===== src/rtl/spi_sckgen.sv =====
// spi_sckgen: SPI serial-clock and strobe generator.
// Runs one transfer of bit_len_i+1 bits per accepted start_i pulse in any
// CPOL/CPHA mode and emits registered sample_o/shift_o strobes aligned to the
// sck_o edges, so the shift register never decodes polarity or phase.
// Optional feature macro: SPI_SCKGEN_DELAY_EN adds a SETUP half-period before
// the first SCK edge (CS-to-SCK lead) and a HOLD half-period after the last
// edge before done_o. Without it the FSM is IDLE -> RUN -> IDLE.
//
// Handshake: start_i is a single-cycle request, accepted only when the block
// is enabled, idle (busy_o=0) and not presenting done_o in that same cycle;
// busy_o stays high from the cycle after acceptance until the done_o cycle.
// state_o exposes the FSM state for debug and checkers.
module spi_sckgen #(
  parameter int DIV_WIDTH = 16,
  parameter int LEN_WIDTH = 8
) (
  input  logic                 clk_i,
  input  logic                 rst_i,
  input  logic                 en_i,
  input  logic                 start_i,
  input  logic                 cpol_i,
  input  logic                 cpha_i,
  input  logic [DIV_WIDTH-1:0] clk_div_i,
  input  logic [LEN_WIDTH-1:0] bit_len_i,
  output logic                 busy_o,
  output logic                 sck_o,
  output logic                 sample_o,
  output logic                 shift_o,
  output logic                 last_o,
  output logic                 done_o,
  output logic [1:0]           state_o
);

  typedef enum logic [1:0] {
    IDLE  = 2'd0,
    SETUP = 2'd1,
    RUN   = 2'd2,
    HOLD  = 2'd3
  } state_e;

  state_e               state_q, state_d;
  logic [DIV_WIDTH-1:0] cnt_q, cnt_d;
  // Counts edges already produced; one extra bit so 2*N edges fit.
  logic [LEN_WIDTH:0]   edge_q, edge_d;
  // Set after the final edge when no HOLD phase follows.
  logic                 fin_q, fin_d;
  logic                 sck_q, sck_d;
  logic                 sample_q, sample_d;
  logic                 shift_q, shift_d;
  logic                 last_q, last_d;
  logic                 done_q, done_d;
  logic                 cpol_q, cpol_d;
  logic                 cpha_q, cpha_d;
  logic [DIV_WIDTH-1:0] div_q, div_d;
  logic [LEN_WIDTH-1:0] len_q, len_d;

  logic tick;
  logic leading;
  logic final_edge;
  logic last_lead;

  // Half-period expiry and classification of the edge about to be produced.
  assign tick       = (cnt_q == '0);
  assign leading    = ~edge_q[0];
  assign final_edge = (edge_q == {len_q, 1'b1});
  assign last_lead  = (edge_q == {len_q, 1'b0});

  // Next-state logic: transfer sequencing, SCK toggling and strobe decode.
  always_comb begin
    state_d  = state_q;
    cnt_d    = cnt_q;
    edge_d   = edge_q;
    fin_d    = fin_q;
    sck_d    = sck_q;
    sample_d = 1'b0;
    shift_d  = 1'b0;
    last_d   = 1'b0;
    done_d   = 1'b0;
    cpol_d   = cpol_q;
    cpha_d   = cpha_q;
    div_d    = div_q;
    len_d    = len_q;

    if (!en_i) begin
      // Abort: drop straight back to idle with SCK at the live idle level.
      state_d = IDLE;
      sck_d   = cpol_i;
      fin_d   = 1'b0;
    end else begin
      case (state_q)
        IDLE: begin
          sck_d = cpol_i;
          if (start_i && !done_q) begin
            cpol_d = cpol_i;
            cpha_d = cpha_i;
            div_d  = clk_div_i;
            len_d  = bit_len_i;
            cnt_d  = clk_div_i;
            edge_d = '0;
            fin_d  = 1'b0;
`ifdef SPI_SCKGEN_DELAY_EN
            state_d = SETUP;
`else
            state_d = RUN;
`endif
          end
        end

        SETUP: begin
          if (tick) begin
            cnt_d   = div_q;
            state_d = RUN;
          end else begin
            cnt_d = cnt_q - DIV_WIDTH'(1);
          end
        end

        RUN: begin
          if (fin_q) begin
            state_d = IDLE;
            done_d  = 1'b1;
            fin_d   = 1'b0;
          end else if (tick) begin
            cnt_d  = div_q;
            sck_d  = ~sck_q;
            edge_d = edge_q + (LEN_WIDTH+1)'(1);
            if (cpha_q) begin
              shift_d  = leading;
              sample_d = ~leading;
              last_d   = ~leading & final_edge;
            end else begin
              sample_d = leading;
              shift_d  = ~leading & ~final_edge;
              last_d   = leading & last_lead;
            end
            if (final_edge) begin
`ifdef SPI_SCKGEN_DELAY_EN
              state_d = HOLD;
`else
              fin_d = 1'b1;
`endif
            end
          end else begin
            cnt_d = cnt_q - DIV_WIDTH'(1);
          end
        end

        HOLD: begin
          if (tick) begin
            state_d = IDLE;
            done_d  = 1'b1;
          end else begin
            cnt_d = cnt_q - DIV_WIDTH'(1);
          end
        end

        default: begin
          state_d = IDLE;
        end
      endcase
    end
  end

  // State, counters, snapshot and registered outputs.
  always_ff @(posedge clk_i or posedge rst_i) begin
    if (rst_i) begin
      state_q  <= IDLE;
      cnt_q    <= '0;
      edge_q   <= '0;
      fin_q    <= 1'b0;
      sck_q    <= 1'b0;
      sample_q <= 1'b0;
      shift_q  <= 1'b0;
      last_q   <= 1'b0;
      done_q   <= 1'b0;
      cpol_q   <= 1'b0;
      cpha_q   <= 1'b0;
      div_q    <= '0;
      len_q    <= '0;
    end else begin
      state_q  <= state_d;
      cnt_q    <= cnt_d;
      edge_q   <= edge_d;
      fin_q    <= fin_d;
      sck_q    <= sck_d;
      sample_q <= sample_d;
      shift_q  <= shift_d;
      last_q   <= last_d;
      done_q   <= done_d;
      cpol_q   <= cpol_d;
      cpha_q   <= cpha_d;
      div_q    <= div_d;
      len_q    <= len_d;
    end
  end

  assign busy_o   = (state_q != IDLE);
  assign sck_o    = sck_q;
  assign sample_o = sample_q;
  assign shift_o  = shift_q;
  assign last_o   = last_q;
  assign done_o   = done_q;
  assign state_o  = state_q;

endmodule


===== config.mk =====
export PLATFORM = ihp-sg13g2
export DESIGN_NAME = spi_sckgen
export DESIGN_NICKNAME = d
export VERILOG_FILES = /design/src/rtl/spi_sckgen.sv
export SDC_FILE = /design/constraint.sdc
export NUM_CORES = 1
export LEC_CHECK = 0
export ABC_AREA = 1
export BUFFER_PORTS_ARGS = -buffer_cell sg13g2_buf_2
export CORE_MARGIN = 35
export CORE_UTILIZATION = 35
export DETAILED_ROUTE_END_ITERATION = 8
export SYNTH_ARGS = -nofsm -noshare
export SYNTH_HDL_FRONTEND = slang
export SYNTH_SLANG_ARGS = --single-unit

===== constraint.sdc =====
create_clock -name clk_i -period 1.8 [get_ports clk_i]
set_clock_uncertainty 0.2 [all_clocks]
set_input_delay 0.18 -clock clk_i [delete_from_list [all_inputs] [get_ports clk_i]]
set_output_delay 0.18 -clock clk_i [all_outputs]
set_load 0.02 [all_outputs]

Word level (Yosys, flattened, before mapping):

Cells that the tools add are included.

* register bits: 58
* input bits: 30
* word-level logic and storage cells: 92

* add/subtract/negate cells: 2
* equality and inequality tests: 16
* multiplexer cells: 44
* bitwise gates (word level): 6
* reduce and logical (&&, ||, !) cells: 12

Operators with widths (number)
* 16-bit two-way mux: 4
* 16-bit one-hot mux with 4 select lines: 1
* 9-bit two-way mux: 3
* 1-bit two-way mux: 26
* 9-bit == test: 2
* 3-bit inequality test, second input constant: 6
* 9-bit one-hot mux with 2 select lines: 1
* 16-bit logical NOT: 1
* 16-bit by 1-bit subtractor with 16-bit output, second input constant: 1
* 2-bit two-way mux: 5
* 9-bit by 1-bit adder with 9-bit output, second input constant: 1
* 2-bit inequality test, second input constant: 4
* 2-bit one-hot mux with 4 select lines: 1
* 4-bit AND reduction: 2
* 1-bit one-hot mux with 2 select lines: 3
* 3-bit AND reduction: 2
* 5-bit AND reduction: 1
* 2-bit == test, second input constant: 2
* 2-bit nonzero test: 2
* 1-bit AND: 3
* 3-bit by 1-bit inequality test with 1-bit output, second input constant: 1
* 1-bit NOT: 3
* 2-bit by 1-bit == test with 1-bit output, second input constant: 1
* 2-bit logical NOT: 1
* 3 further kinds: 3

Longest topological paths before layout:

Gate-level depths: netlist of run 1.

* depth in word-level cells: 8
* depth in mapped cells: 16
* gate-level depth less buffers: 16

Worst setup path before layout of run 1:

OpenSTA, ideal clock, no wires.

* kind: flip-flop to flip-flop
* start: reg cnt_q[1]
* end: reg edge_q[0]
* data arrival time: 1538 ps
* data required time: 1480 ps
* path slack: -58 ps
* cell stages (with the launch flop): 13
* path through: dfrbpq_1 -> nor2_2 -> nand4_1 -> nor3_2 -> nand3_1 -> nor3_2 -> nand3_1 -> nor2_2 -> nand3_1 -> nand2_2 -> nand2_2 -> nand2_1 -> nand2_1

* word-level cells in the longest chain between the ends: 3

Ends and longest elaborated chain
* start, declared: RTL line 42 `logic [DIV_WIDTH-1:0] cnt_q, cnt_d;`
* start signal, assigned: RTL line 182 `cnt_q <= cnt_d;`
* 16-bit logical NOT: RTL line 63 `assign tick = (cnt_q == '0);`
* 2-bit inequality test (no source line)
* 5-bit AND reduction (no source line)
* end signal, assigned: RTL line 183 `edge_q <= edge_d;`
* end, declared: RTL line 44 `logic [LEN_WIDTH:0] edge_q, edge_d;`

Every way passes these cells.
A chain may end at the register's enable or synchronous reset.

Worst setup path in the final report of run 1:

* start: reg cnt_q[1]
* end: reg edge_q[3]

The elaborated chain is that of the path after synthesis.

==> key figures, run 1 <==
Timing
  – Max Freq: 0.5608 GHz
  – Final Hold Fails: 0
  – Fin crit share: 99.06%
  – Slew margin rel.: 90.02%
  – Slew @ Worst Pin: 0.2502 ns
  – Post-layout min period: 1.783 ns
  – Final setup violation count: 0
  – Max-fanout violation count: 1
  – Max Slew Vio Count: 0
  – RSZ-0062 raised after global routing: yes

Final layout
  – Number of fill cells: 836
  – Antenna fix cells: 0
  – Area added between synthesis and finish: 31.95%
  – Multi-input gate area: 0.002259 mm²
  – Post-layout nets: 469
  – Final core utilization: 48.10%
  – Share of cells above drive strength 1: 21.85%
  – Reg area: 0.002800 mm²

GRT
  – Number of global-route vias before repair: 2601
  – Largest net degree at the start of global routing: 17
  – Total gr overflow: 0
  – First-pass GRT wire length: 15830 µm
  – Total Routing Usage GR: 3.777%
  – Initial antenna violation count: 0

Critical path
  – Crit path DAT: 1.80 ns
  – Crit Path Class: reg2reg
  – Worst setup EP type: flip-flop
  – Startpoint Class: flip-flop
  – CP max FO: 4
  – Required time of the critical path: 1.81 ns

Placed design
  – Input/output buffers: 36
  – Hpwl dp: 7589 µm
  – RePlAce Congestion: 0.4986

Flow run
  – Max-Cap Viols: 0

Synth
  – Net Count, Synth: 349
  – Post-synthesis sequential area ratio: 53.63%
  – Flops & latches, synth: 57
  – Synth warn: 1
  – Syn Std Cell Area: 0.005207 mm²
  – Syn avg cell area: 16.32 µm²
  – Post-synth cell types: 22
  – Mapped Cells: 319

Pwr
  – Worst vdd ir: 6.687 mV
  – Power per Cell Area: 526.7 mW/mm²
  – Pwr Total: 3.619 mW
  – Leakage: 509.1 nW

Die
  – Die Span Y: 192.0 µm
  – Io pins: 38
  – Tap cells: 0
  – Full die area: 0.03685 mm²
  – Core area: 0.01429 mm²
  – Die width: 192.0 µm
  – Starting density of the core: 36.45%
  – Core Rows: 31

Clock tree
  – CTS tree: done
  – TritonCTS Buffers: 17
  – Clock Latency Late Sink: 0.33 ns
  – Root buffer cell: buf_4
  – H-Tree Level Count: 4
  – Clk slew on worst S/H paths: 0.03 ns
  – Maximum clock path buffer count: 2
  – Sink Count: 57

Drt
  – Routed Antenna Nets: 0
  – Detailed Route Iter0 Violations: 111
  – Detailed Routing Iterations Pass 1: 4
  – Via count: 2482
  – Post-DR wirelength/cell: 22.61 µm
  – DRC viols: 0
  – Routed WL: 10040 µm
  – Post-DR vias/cell: 5.590

Outcome
  – Outcome: finished, violations left
  – Violated checks: max-fanout violations

Hold path
  – Hold Path Class: reg2reg
==> metal layers <==
layer / track usage (%) / vias up / routed length [µm]
Metal3: 6.438 / 45 / 4625
Metal5: 0 / - / 0
Metal2: 8.912 / 1082 / 5167
Metal4: 0 / 0 / 248
Metal1: - / 1355 / -
==> report_power, final <==
group	total [mW]	switching [mW]	internal [mW]
combinational	0.472	0.229	0.242
clock	1.05	0.365	0.680
sequential	2.10	0.104	2.00
==> cell families (layout without fill, tap and decap cells) <==
family / Yosys count / count (layout) / share of synthesized area [%]
muxes: 21 / 21 / 7.318
buffers and inverters: 41 / 166 / 4.669
and+or+nand+nor: 138 / 138 / 21.74
DFF: 57 / 57 / 53.63
AOI/OAI and AO/OA: 47 / 47 / 8.598
other: 1 / 1 / 0.1394
xor gates and xnor gates: 14 / 14 / 3.903
==> registers in the layout (all words and copies together) (netlist names) <==
register,flops
last_o,1
cnt_q,16
edge_q,9
fin_q,1
shift_o,1
div_q,16
len_q,8
state_o,1
sample_o,1
sck_o,1
done_o,1
cpha_q,1
==> per-stage QoR <==
| stage | std cells | setup WS, ns | setup TNS (ns) | hold WS (ns) | area, µm² |
|---|---|---|---|---|---|
| 6_report | 444 | 0.01694 | 0 | 0.1000 | 6871 |
| 5_1_grt | 444 | -0.1550 | -2.278 | 0.1062 | 6871 |
| 4_1_cts | 438 | -0.007622 | -0.007622 | 0.09803 | 6672 |
| 3_5_place_dp | 384 | -0.04934 | -0.4104 | 0.08908 | 5753 |
| 3_3_place_gp | 384 | 0.03506 | 0 | 0.08558 | 5753 |
| 2_1_floorplan | 319 | -0.04865 | -0.9044 | 0.06803 | 5211 |
==> layout make-up <==
| cell class | instances | share of cell area [%] |
|---|---|---|
| sequential | 57 | 40.74 |
| multi-input combinational | 220 | 32.88 |
| inverter | 30 | 2.403 |
| clock inverter | 7 | 0.5545 |
| timing repair buffer | 112 | 17.61 |
| tie | 1 | 0.1056 |
| clock buffer | 17 | 5.704 |
==> critical path: stages, from the launching register on <==
cell	delay [ns]
dfrbpq_2	0.18
nor2_2	0.06
nand4_1	0.13
nor3_2	0.13
nand3_1	0.13
nor3_2	0.10
nand3_1	0.15
nor2_2	0.08
nand3_1	0.09
buf_4	0.10
nand2_2	0.05
nand2_2	0.07
buf_2	0.10
nand2_1	0.04
nand2_1	0.05
==> synth_stat cells, drive strengths merged <==
cell type	n	area [µm²]
xor2	7	101.6
dfrbpq	57	2792
nor2b	4	36.29
o21ai	23	208.7
buf	11	79.83
tielo	1	7.258
and2	2	18.14
a22oi	12	130.2
nor2	36	268.5
nand4	6	65.32
mux2	21	381.0
nand2	58	428.2
nor3	14	148.8
nand3	15	136.1
a21oi	12	108.9
nand2b	2	18.14
inv	30	163.3
xnor2	7	101.6
nand3b	1	12.70
==> final timing paths <==
path | from | to | slack, ns | depth (start not counted)
min in group asynchronous | rst_i | edge_q[6] | 0.36 | 3
max reg2reg | cnt_q[1] | edge_q[3] | 0.02 | 14
min reg2reg | div_q[0] | div_q[0] | 0.10 | 2
max | cnt_q[1] | edge_q[3] | 0.02 | 14
max in group asynchronous | rst_i | cnt_q[10] | 0.57 | 5
min | div_q[0] | div_q[0] | 0.10 | 2
==> cells in the final DEF, fill, tap and decap left out <==
cell type,synthesis,layout
nor3_2,3,5
buf_2,0,39
xnor2_1,7,7
nor3_1,11,9
nand3_1,15,15
nand4_1,6,6
and2_1,2,2
buf_8,0,19
nand2_1,56,46
nor2b_1,4,4
xor2_1,7,7
tielo,1,1
dfrbpq_1,57,53
a22oi_1,12,12
o21ai_1,23,23
nand2_2,2,12
nor2_2,2,14
dlygate4sd3_1,0,29
nor2_1,34,22
mux2_1,21,21
inv_1,30,36
nand3b_1,1,1
nand2b_1,2,2
dfrbpq_2,0,4
buf_4,0,3
inv_2,0,1
buf_1,11,39
a21oi_1,12,12
==> timing repair <==
action / in CTS / in global routing
pin swaps: 0 / 2
gates resized for setup: 0 / 37
hold buffers: 29 / 0
endpoints found under the hold margin: 47 / 0
endpoints found under the setup margin: 21 / 30
setup buffers: 1 / 6
Note: power is estimated with default switching activity, not from simulation.
==> run 2, diff against run 1 <==
Settings changed: CTS_BUF_LIST set to sg13g2_buf_16, SLEW_MARGIN set to 20.
==> run 2 against run 1 <==
Setup slack worse by 0.0063 ns. Combinational power up 1%. Critical path type is now in2reg. Core utilization up 2.4 points. First-iteration DRC count down 0.90%. The run still ends with max-fanout violations unresolved. Via count up 0.73%. Critical endpoint unchanged. Clock power up 76%. Highest routed layer unchanged. Maximum frequency down 0.35%. Count of clock-buffer cells in the layout unchanged. Power up 23%. Design area up 4.9%. Largest cell class unchanged.
==> key figures, run 2 (synthesis results as in run 1) <==
Flow run
  – Max-Cap Viols: 0 (unchanged)

GRT
  – Initial antenna violation count: 0 (unchanged)
  – GRT Max-Usage Layer: Metal2
  – Metal4 Track Usage GR: 0.1547% (+0.15 points)
  – GR Util Metal2: 9.198% (+0.29 points)
  – Metal3 Use GR: 6.306% (-0.13 points)
  – First-pass GRT wire length: 16060 µm (+1.4%)
  – Largest net degree at the start of global routing: 17 (unchanged)
  – Total gr overflow: 0 (unchanged)
  – Total Routing Usage GR: 3.838% (+0.061 points)
  – Number of global-route vias before repair: 2622 (+0.81%)

Final layout
  – Most common cell after layout, fill and taps aside: nand2_1
  – Largest regs: cnt_q: 16 flops, div_q: 16 flops, edge_q: 9 flops
  – Most frequent cells in the layout: nand2_1 (55), dfrbpq_1 (52), buf_2 (40), buf_1 (40), inv_1 (34)
  – Antenna fix cells: 0 (unchanged)
  – Area added between synthesis and finish: 38.43%
  – Final Non-Filler Cells: 443 (-0.23%)
  – Post-layout nets: 468 (-0.21%)
  – Share of cells above drive strength 1: 20.54% (-1.3 points)

Clock tree
  – Maximum clock path buffer count: 2 (unchanged)
  – H-Tree Level Count: 4 (unchanged)
  – Clock Latency Late Sink: 0.21 ns (-0.12 ns)
  – Sink Count: 57 (unchanged)
  – Clk slew on worst S/H paths: 0.02 ns (about the same)
  – Root buffer cell: buf_16
  – CTS tree: done
  – TritonCTS Buffers: 17 (unchanged)

Die
  – Core area: 0.01429 mm² (unchanged)
  – Io pins: 38 (unchanged)
  – Starting density of the core: 36.45% (unchanged)
  – Die Span Y: 192.0 µm (unchanged)
  – Tap cells: 0 (unchanged)
  – Core Rows: 31 (unchanged)
  – Die width: 192.0 µm (unchanged)
  – Full die area: 0.03685 mm² (unchanged)

Placed design
  – Hpwl dp: 7589 µm (unchanged)
  – Input/output buffers: 36 (unchanged)
  – Placed cells: 384 (unchanged)
  – RePlAce Congestion: 0.4986 (unchanged)

Timing
  – Final Hold Fails: 0 (unchanged)
  – RSZ-0062 raised after global routing: yes
  – Max Freq: 0.5588 GHz (-0.35%)
  – Post-layout min period: 1.789 ns (+0.006348 ns)
  – Max Slew Vio Count: 0 (unchanged)
  – Slew margin rel.: 89.91% (-0.11 points)
  – Max-fanout violation count: 1 (unchanged)
  – Final setup violation count: 0 (unchanged)
  – Slew @ Worst Pin: 0.2529 ns (+0.002652 ns)
  – Fin crit share: 99.41% (+0.35 points)

Drt
  – Metal4 WL: 196 µm (-21%)
  – Routed WL: 10340 µm (+3.0%)
  – DR WL Metal3: 4736 µm (+2.4%)
  – Detailed Route Iter0 Violations: 110 (-0.90%)
  – DRC viols: 0 (unchanged)
  – Metal2 Wirelength: 5411 µm (+4.7%)
  – Post-DR wirelength/cell: 23.35 µm (+3.3%)
  – Post-DR vias/cell: 5.643 (+0.95%)
  – Detailed Routing Iterations Pass 1: 4 (unchanged)
  – Via count: 2500 (+0.73%)
  – Routed Antenna Nets: 0 (unchanged)

Critical path
  – Critical R2R Launch: cnt_q[1]
  – Startpoint Class: primary input
  – CP max FO: 7 (+3)
  – Required time of the critical path: 1.69 ns (-0.12 ns)
  – Worst setup EP type: flip-flop
  – Crit path DAT: 1.68 ns (-0.12 ns)
  – Crit. Startpoint: en_i
  – Crit Path Class: in2reg

Pwr
  – Pwr Total: 4.438 mW (+23%)
  – Power per Cell Area: 615.7 mW/mm² (+17%)
  – Worst vdd ir: 9.125 mV (+36%)
  – Leakage: 500.9 nW (-1.6%)

Outcome
  – Violated checks: max-fanout violations
  – Outcome: finished, violations left

Hold path
  – Hold_sp: cpol_i
  – Hold Path Class: in2reg
## run 2: cell count changes in the layout (fill, tap and decap cells not counted), moves of 2 or more
cell | before | now
nand2_2 | 12 | 3
dlygate4sd3_1 | 29 | 26
nand2_1 | 46 | 55
buf_8 | 19 | 2
buf_16 | 0 | 18
inv_1 | 36 | 34
## run 2: final timing paths
kind / endpoint / slack, ns / cells after the start
max: edge_q[3] / 0.01 / 10
min in group asynchronous: done_o / 0.10 / 2
max in group asynchronous: cnt_q[10] / 0.82 / 4
max reg2reg: cnt_q[2] / 0.02 / 13
min reg2reg: div_q[0] / 0.09 / 2
min: sck_o / 0.02 / 5
## run 2: per-stage QoR
| stage | setup WS [ns] | util, % | hold slack (ns) | TNS (ns) | instance area [µm²] |
|---|---|---|---|---|---|
| 6_report | 0.01060 | 50.46 | 0.02160 | 0 | 7209 |
| 3_5_place_dp | -0.04934 | 40.27 | 0.08908 | -0.4104 | 5753 |
| 5_1_grt | -0.1355 | 50.46 | 0.01476 | -2.288 | 7209 |
| 2_1_floorplan | -0.04865 | - | 0.06803 | -0.9044 | 5211 |
| 3_3_place_gp | 0.03506 | 40.27 | 0.08558 | 0 | 5753 |
| 4_1_cts | 0.006870 | 49.07 | 0.002109 | 0 | 7011 |
## run 2: per-layer routing
| metal | part of all wire [%] | vias up |
|---|---|---|
| Metal2 | 52 | 1119 |
| Metal4 | 1.9 | 0 |
| Metal1 | - | 1349 |
| Metal3 | 46 | 32 |
| Metal5 | 0 | - |
## run 2: cell type report
| cell class | instances | area, µm² |
|---|---|---|
| Clock inverter | 7 | 38.10 |
| Fill cell | 800 | 7078 |
| Multi-Input combinational cell | 220 | 2219 |
| Tie cell | 1 | 7.258 |
| Inverter | 30 | 172.4 |
| Clock buffer | 17 | 771.1 |
| Timing Repair Buffer | 111 | 1199 |
| Sequential cell | 57 | 2801 |
## run 2: worst max-delay path, stage by stage
cell           delay (ns)
dlygate4sd3_1        0.35
buf_2                0.08
nor2b_1              0.12
nand2_1              0.15
inv_1                0.15
nor2_1               0.14
inv_1                0.16
buf_1                0.18
nand3_1              0.12
nand2_1              0.06
## run 2: power breakdown
part / switching [mW] / internal [mW]
Clock: 0.482 / 1.37
Sequential: 0.106 / 2.00
Combinational: 0.236 / 0.241
## run 2: timing repair
item,4_1_cts,5_1_grt
pin swaps,0,3
setup buffers,2,8
hold endpoints to repair,37,0
resized for setup,1,32
endpoints found under the setup margin,21,30
hold buffers,26,0
==> run 3, diff against run 2 <==
Settings changed: ABC_AREA 1 to unset, CORE_ASPECT_RATIO set to 1.5.
==> run 3 against run 2 <==
The flow still finishes with violations (max-fanout violations). Highest routed layer unchanged. Maximum frequency is 11% higher. Synthesized area is 0.80% lower. Setup slack better by 0.18 ns. Non-clock buffer count is 17 lower. Synthesized cell count is 13% lower. Register-to-register slack better by 0.17 ns. Clock power hardly changed. Global-route usage is 0.059 points higher. Sequential power is 3% higher. Count of clock-buffer cells in the layout stayed put. Sequential share of layout area is 1.7 points higher.
==> key figures, run 3 <==
Synth
  – Post-synth cell types: 28 (+27%)
  – Flops & latches, synth: 57 (unchanged)
  – Post-synth top cells: dfrbpq_1 (57), o21ai_1 (36), mux2_1 (29)
  – Leading area contributor after synthesis: dfrbpq_1
  – Net Count, Synth: 306 (-12%)
  – Synth warn: 1 (unchanged)
  – Mapped Cells: 276 (-13%)
  – Most common flop cell mapped by yosys: dfrbpq_1
  – Most common cell in the netlist: dfrbpq_1
  – Yosys top cell area share: 54.06% (+0.43 points)
  – Syn avg cell area: 18.72 µm² (+15%)
  – Synth area leaders: dfrbpq_1 (54%), mux2_1 (10%), o21ai_1 (6.3%), a22oi_1 (3.2%), xor2_1 (3.1%)
  – Syn Std Cell Area: 0.005166 mm² (-0.80%)
  – Post-synthesis sequential area ratio: 54.06% (+0.43 points)

Critical path
  – Crit path buffers/inverters: 1 (-4)
  – Slowest cell on the critical path: nor4_2
  – Cell family with the largest share of critical-path delay: simple AND/OR/NAND/NOR gates
  – Worst setup EP type: flip-flop
  – Worst path max stage delay: 0.23 ns (-0.12 ns)
  – CP max FO: 7 (unchanged)
  – Crit Path Class: reg2reg
  – Critical path, cell by cell: nor4_2 -> and3_1 -> nand2_1 -> buf_1 -> o21ai_1 -> nand2_1
  – Required time of the critical path: 1.68 ns (about the same)
  – Crit path top cell by count: nand2_1
  – Startpoint Class: flip-flop
  – Crit path DAT: 1.49 ns (-0.19 ns)

Timing
  – Max Slew Vio Count: 0 (unchanged)
  – Setup TNS: 0 ns (unchanged)
  – Slew margin rel.: 85.71% (-4.2 points)
  – Final Hold Fails: 0 (unchanged)
  – Fin crit share: 89.39% (-10 points)
  – Slew @ Worst Pin: 0.3584 ns (+0.1056 ns)
  – Final setup violation count: 0 (unchanged)
  – Worst setup margin: 0.1909 ns (+0.1803 ns)
  – Post-layout min period: 1.609 ns (-0.1803 ns)
  – Max-fanout violation count: 1 (unchanged)
  – RSZ-0062 raised after global routing: no
  – Max Freq: 0.6215 GHz (+11%)

Die
  – Full die area: 0.03702 mm² (+0.44%)
  – Starting density of the core: 36.37% (-0.080 points)
  – Core Rows: 38 (+23%)
  – Die width: 169.2 µm (-12%)
  – Die Span Y: 218.8 µm (+14%)
  – Core area: 0.01420 mm² (-0.58%)
  – Io pins: 38 (unchanged)
  – Tap cells: 0 (unchanged)

Placed design
  – RePlAce Congestion: 0.4777 (-4.2%)
  – Pre-CTS setup slack: 0.2390 ns (+0.2883 ns)
  – Input/output buffers: 36 (unchanged)
  – Hpwl dp: 8068 µm (+6.3%)

Final layout
  – Post-layout nets: 408 (-13%)
  – Largest regs: cnt_q: 16 flops, div_q: 16 flops, edge_q: 9 flops
  – Share of cells above drive strength 1: 15.40% (-5.1 points)
  – Most frequent cells in the layout: dfrbpq_1 (57), buf_2 (37), o21ai_1 (36)
  – Antenna fix cells: 0 (unchanged)
  – Most common cell after layout, fill and taps aside: dfrbpq_1
  – Number of fill cells: 807 (+0.88%)
  – Final core utilization: 48.51% (-2.0 points)
  – Area added between synthesis and finish: 33.37%

GRT
  – Largest net degree at the start of global routing: 17 (unchanged)
  – Total gr overflow: 0 (unchanged)
  – Total Routing Usage GR: 3.896% (+0.059 points)
  – First-pass GRT wire length: 16140 µm (+0.54%)
  – Number of global-route vias before repair: 2430 (-7.3%)
  – Initial antenna violation count: 0 (unchanged)

Pwr
  – Pwr Total: 4.517 mW (+1.8%)
  – Worst vdd ir: 5.928 mV (-35%)
  – Power per Cell Area: 655.6 mW/mm² (+6.5%)
  – Leakage: 511.7 nW (+2.2%)

Outcome
  – Outcome: finished, violations left
  – Violated checks: max-fanout violations

Clock tree
  – CTS tree: done
  – Hold bufs inserted after CTS: 27 (+3.8%)
  – Sink Count: 57 (unchanged)
  – H-Tree Level Count: 4 (unchanged)
  – TritonCTS Buffers: 17 (unchanged)
  – Clk slew on worst S/H paths: 0.02 ns (about the same)
  – Maximum clock path buffer count: 2 (unchanged)
  – Clock Latency Late Sink: 0.21 ns (about the same)
  – Post_cts resized: 0 (-1)
  – Post-CTS Setup Repair Bufs: 0 (-2)
  – Root buffer cell: buf_16

Drt
  – DRC viols: 0 (unchanged)
  – Post-DR vias/cell: 6.251 (+11%)
  – Routed WL: 10520 µm (+1.7%)
  – Post-DR wirelength/cell: 27.46 µm (+18%)
  – Detailed Routing Iterations Pass 1: 4 (unchanged)
  – Routed Antenna Nets: 0 (unchanged)
  – Detailed Route Iter0 Violations: 100 (-9.1%)
  – Via count: 2394 (-4.2%)

Flow run
  – Max-Cap Viols: 0 (unchanged)

Hold path
  – Hold Path Class: in2reg
run 3: worst paths after layout:
| kind | startpoint | end | slack, ns | cells after the start |
|---|---|---|---|---|
| min in group asynchronous | rst_i | cnt_q[4] | 0.15 | 2 |
| min | start_i | fin_q | 0.09 | 3 |
| min reg2reg | div_q[8] | div_q[8] | 0.10 | 2 |
| max | cnt_q[4] | cnt_q[4] | 0.19 | 6 |
| max in group asynchronous | rst_i | div_q[6] | 0.82 | 4 |
| max reg2reg | cnt_q[4] | cnt_q[4] | 0.19 | 6 |
run 3: power by group:
group          internal (mW)  total (mW)  switching [mW]
Sequential              2.03        2.18           0.150
Clock                   1.37        1.86           0.487
Combinational          0.257       0.480           0.223
run 3: area by class of cell:
| cell class | instances | area, µm² | share of cell area (%) |
|---|---|---|---|
| sequential | 57 | 2792 | 40.53 |
| tie | 1 | 7.258 | 0.1053 |
| inverter | 10 | 54.43 | 0.7901 |
| clock inverter | 7 | 38.10 | 0.5531 |
| clock buffer | 17 | 771.1 | 11.19 |
| multi-input combinational | 197 | 2232 | 32.39 |
| timing repair buffer | 94 | 994.3 | 14.43 |
run 3: worst register-to-register path: stages, from the launching register on:
cell      delay (ns)
dfrbpq_1        0.22
nor4_2          0.23
and3_1          0.23
nand2_1         0.18
buf_1           0.19
o21ai_1         0.15
nand2_1         0.08
run 3: stage by stage:
step | std cells | hold WS [ns] | area (µm²)
3_3_place_gp | 332 | 0.09295 | 5639
4_1_cts | 383 | 0.07426 | 6889
5_1_grt | 383 | 0.09886 | 6889
3_5_place_dp | 332 | 0.09221 | 5639
2_1_floorplan | 276 | 0.07557 | 5166
6_report | 383 | 0.09332 | 6889
run 3: logic make-up (layout without fill, tap and decap cells):
logic type	Yosys count	after routing	share of synthesized area, %
other	1	1	0.1405
multiplexers	29	29	10.19
AND/OR/NAND/NOR	86	86	16.19
AO/OA/AOI/OAI	65	65	12.04
XOR/XNOR	17	17	4.777
buffers and inverters	21	128	2.600
flip-flops	57	57	54.06
run 3: metal layers:
layer | GRT usage [%] | up-vias | share of wire [%] | wire [µm]
Metal1 | - | 1253 | - | -
Metal2 | 10.57 | 1095 | 58 | 6116
Metal3 | 5.501 | 46 | 39 | 4135
Metal4 | 0.03547 | 0 | 2.5 | 267
Metal5 | 0 | - | 0 | 0
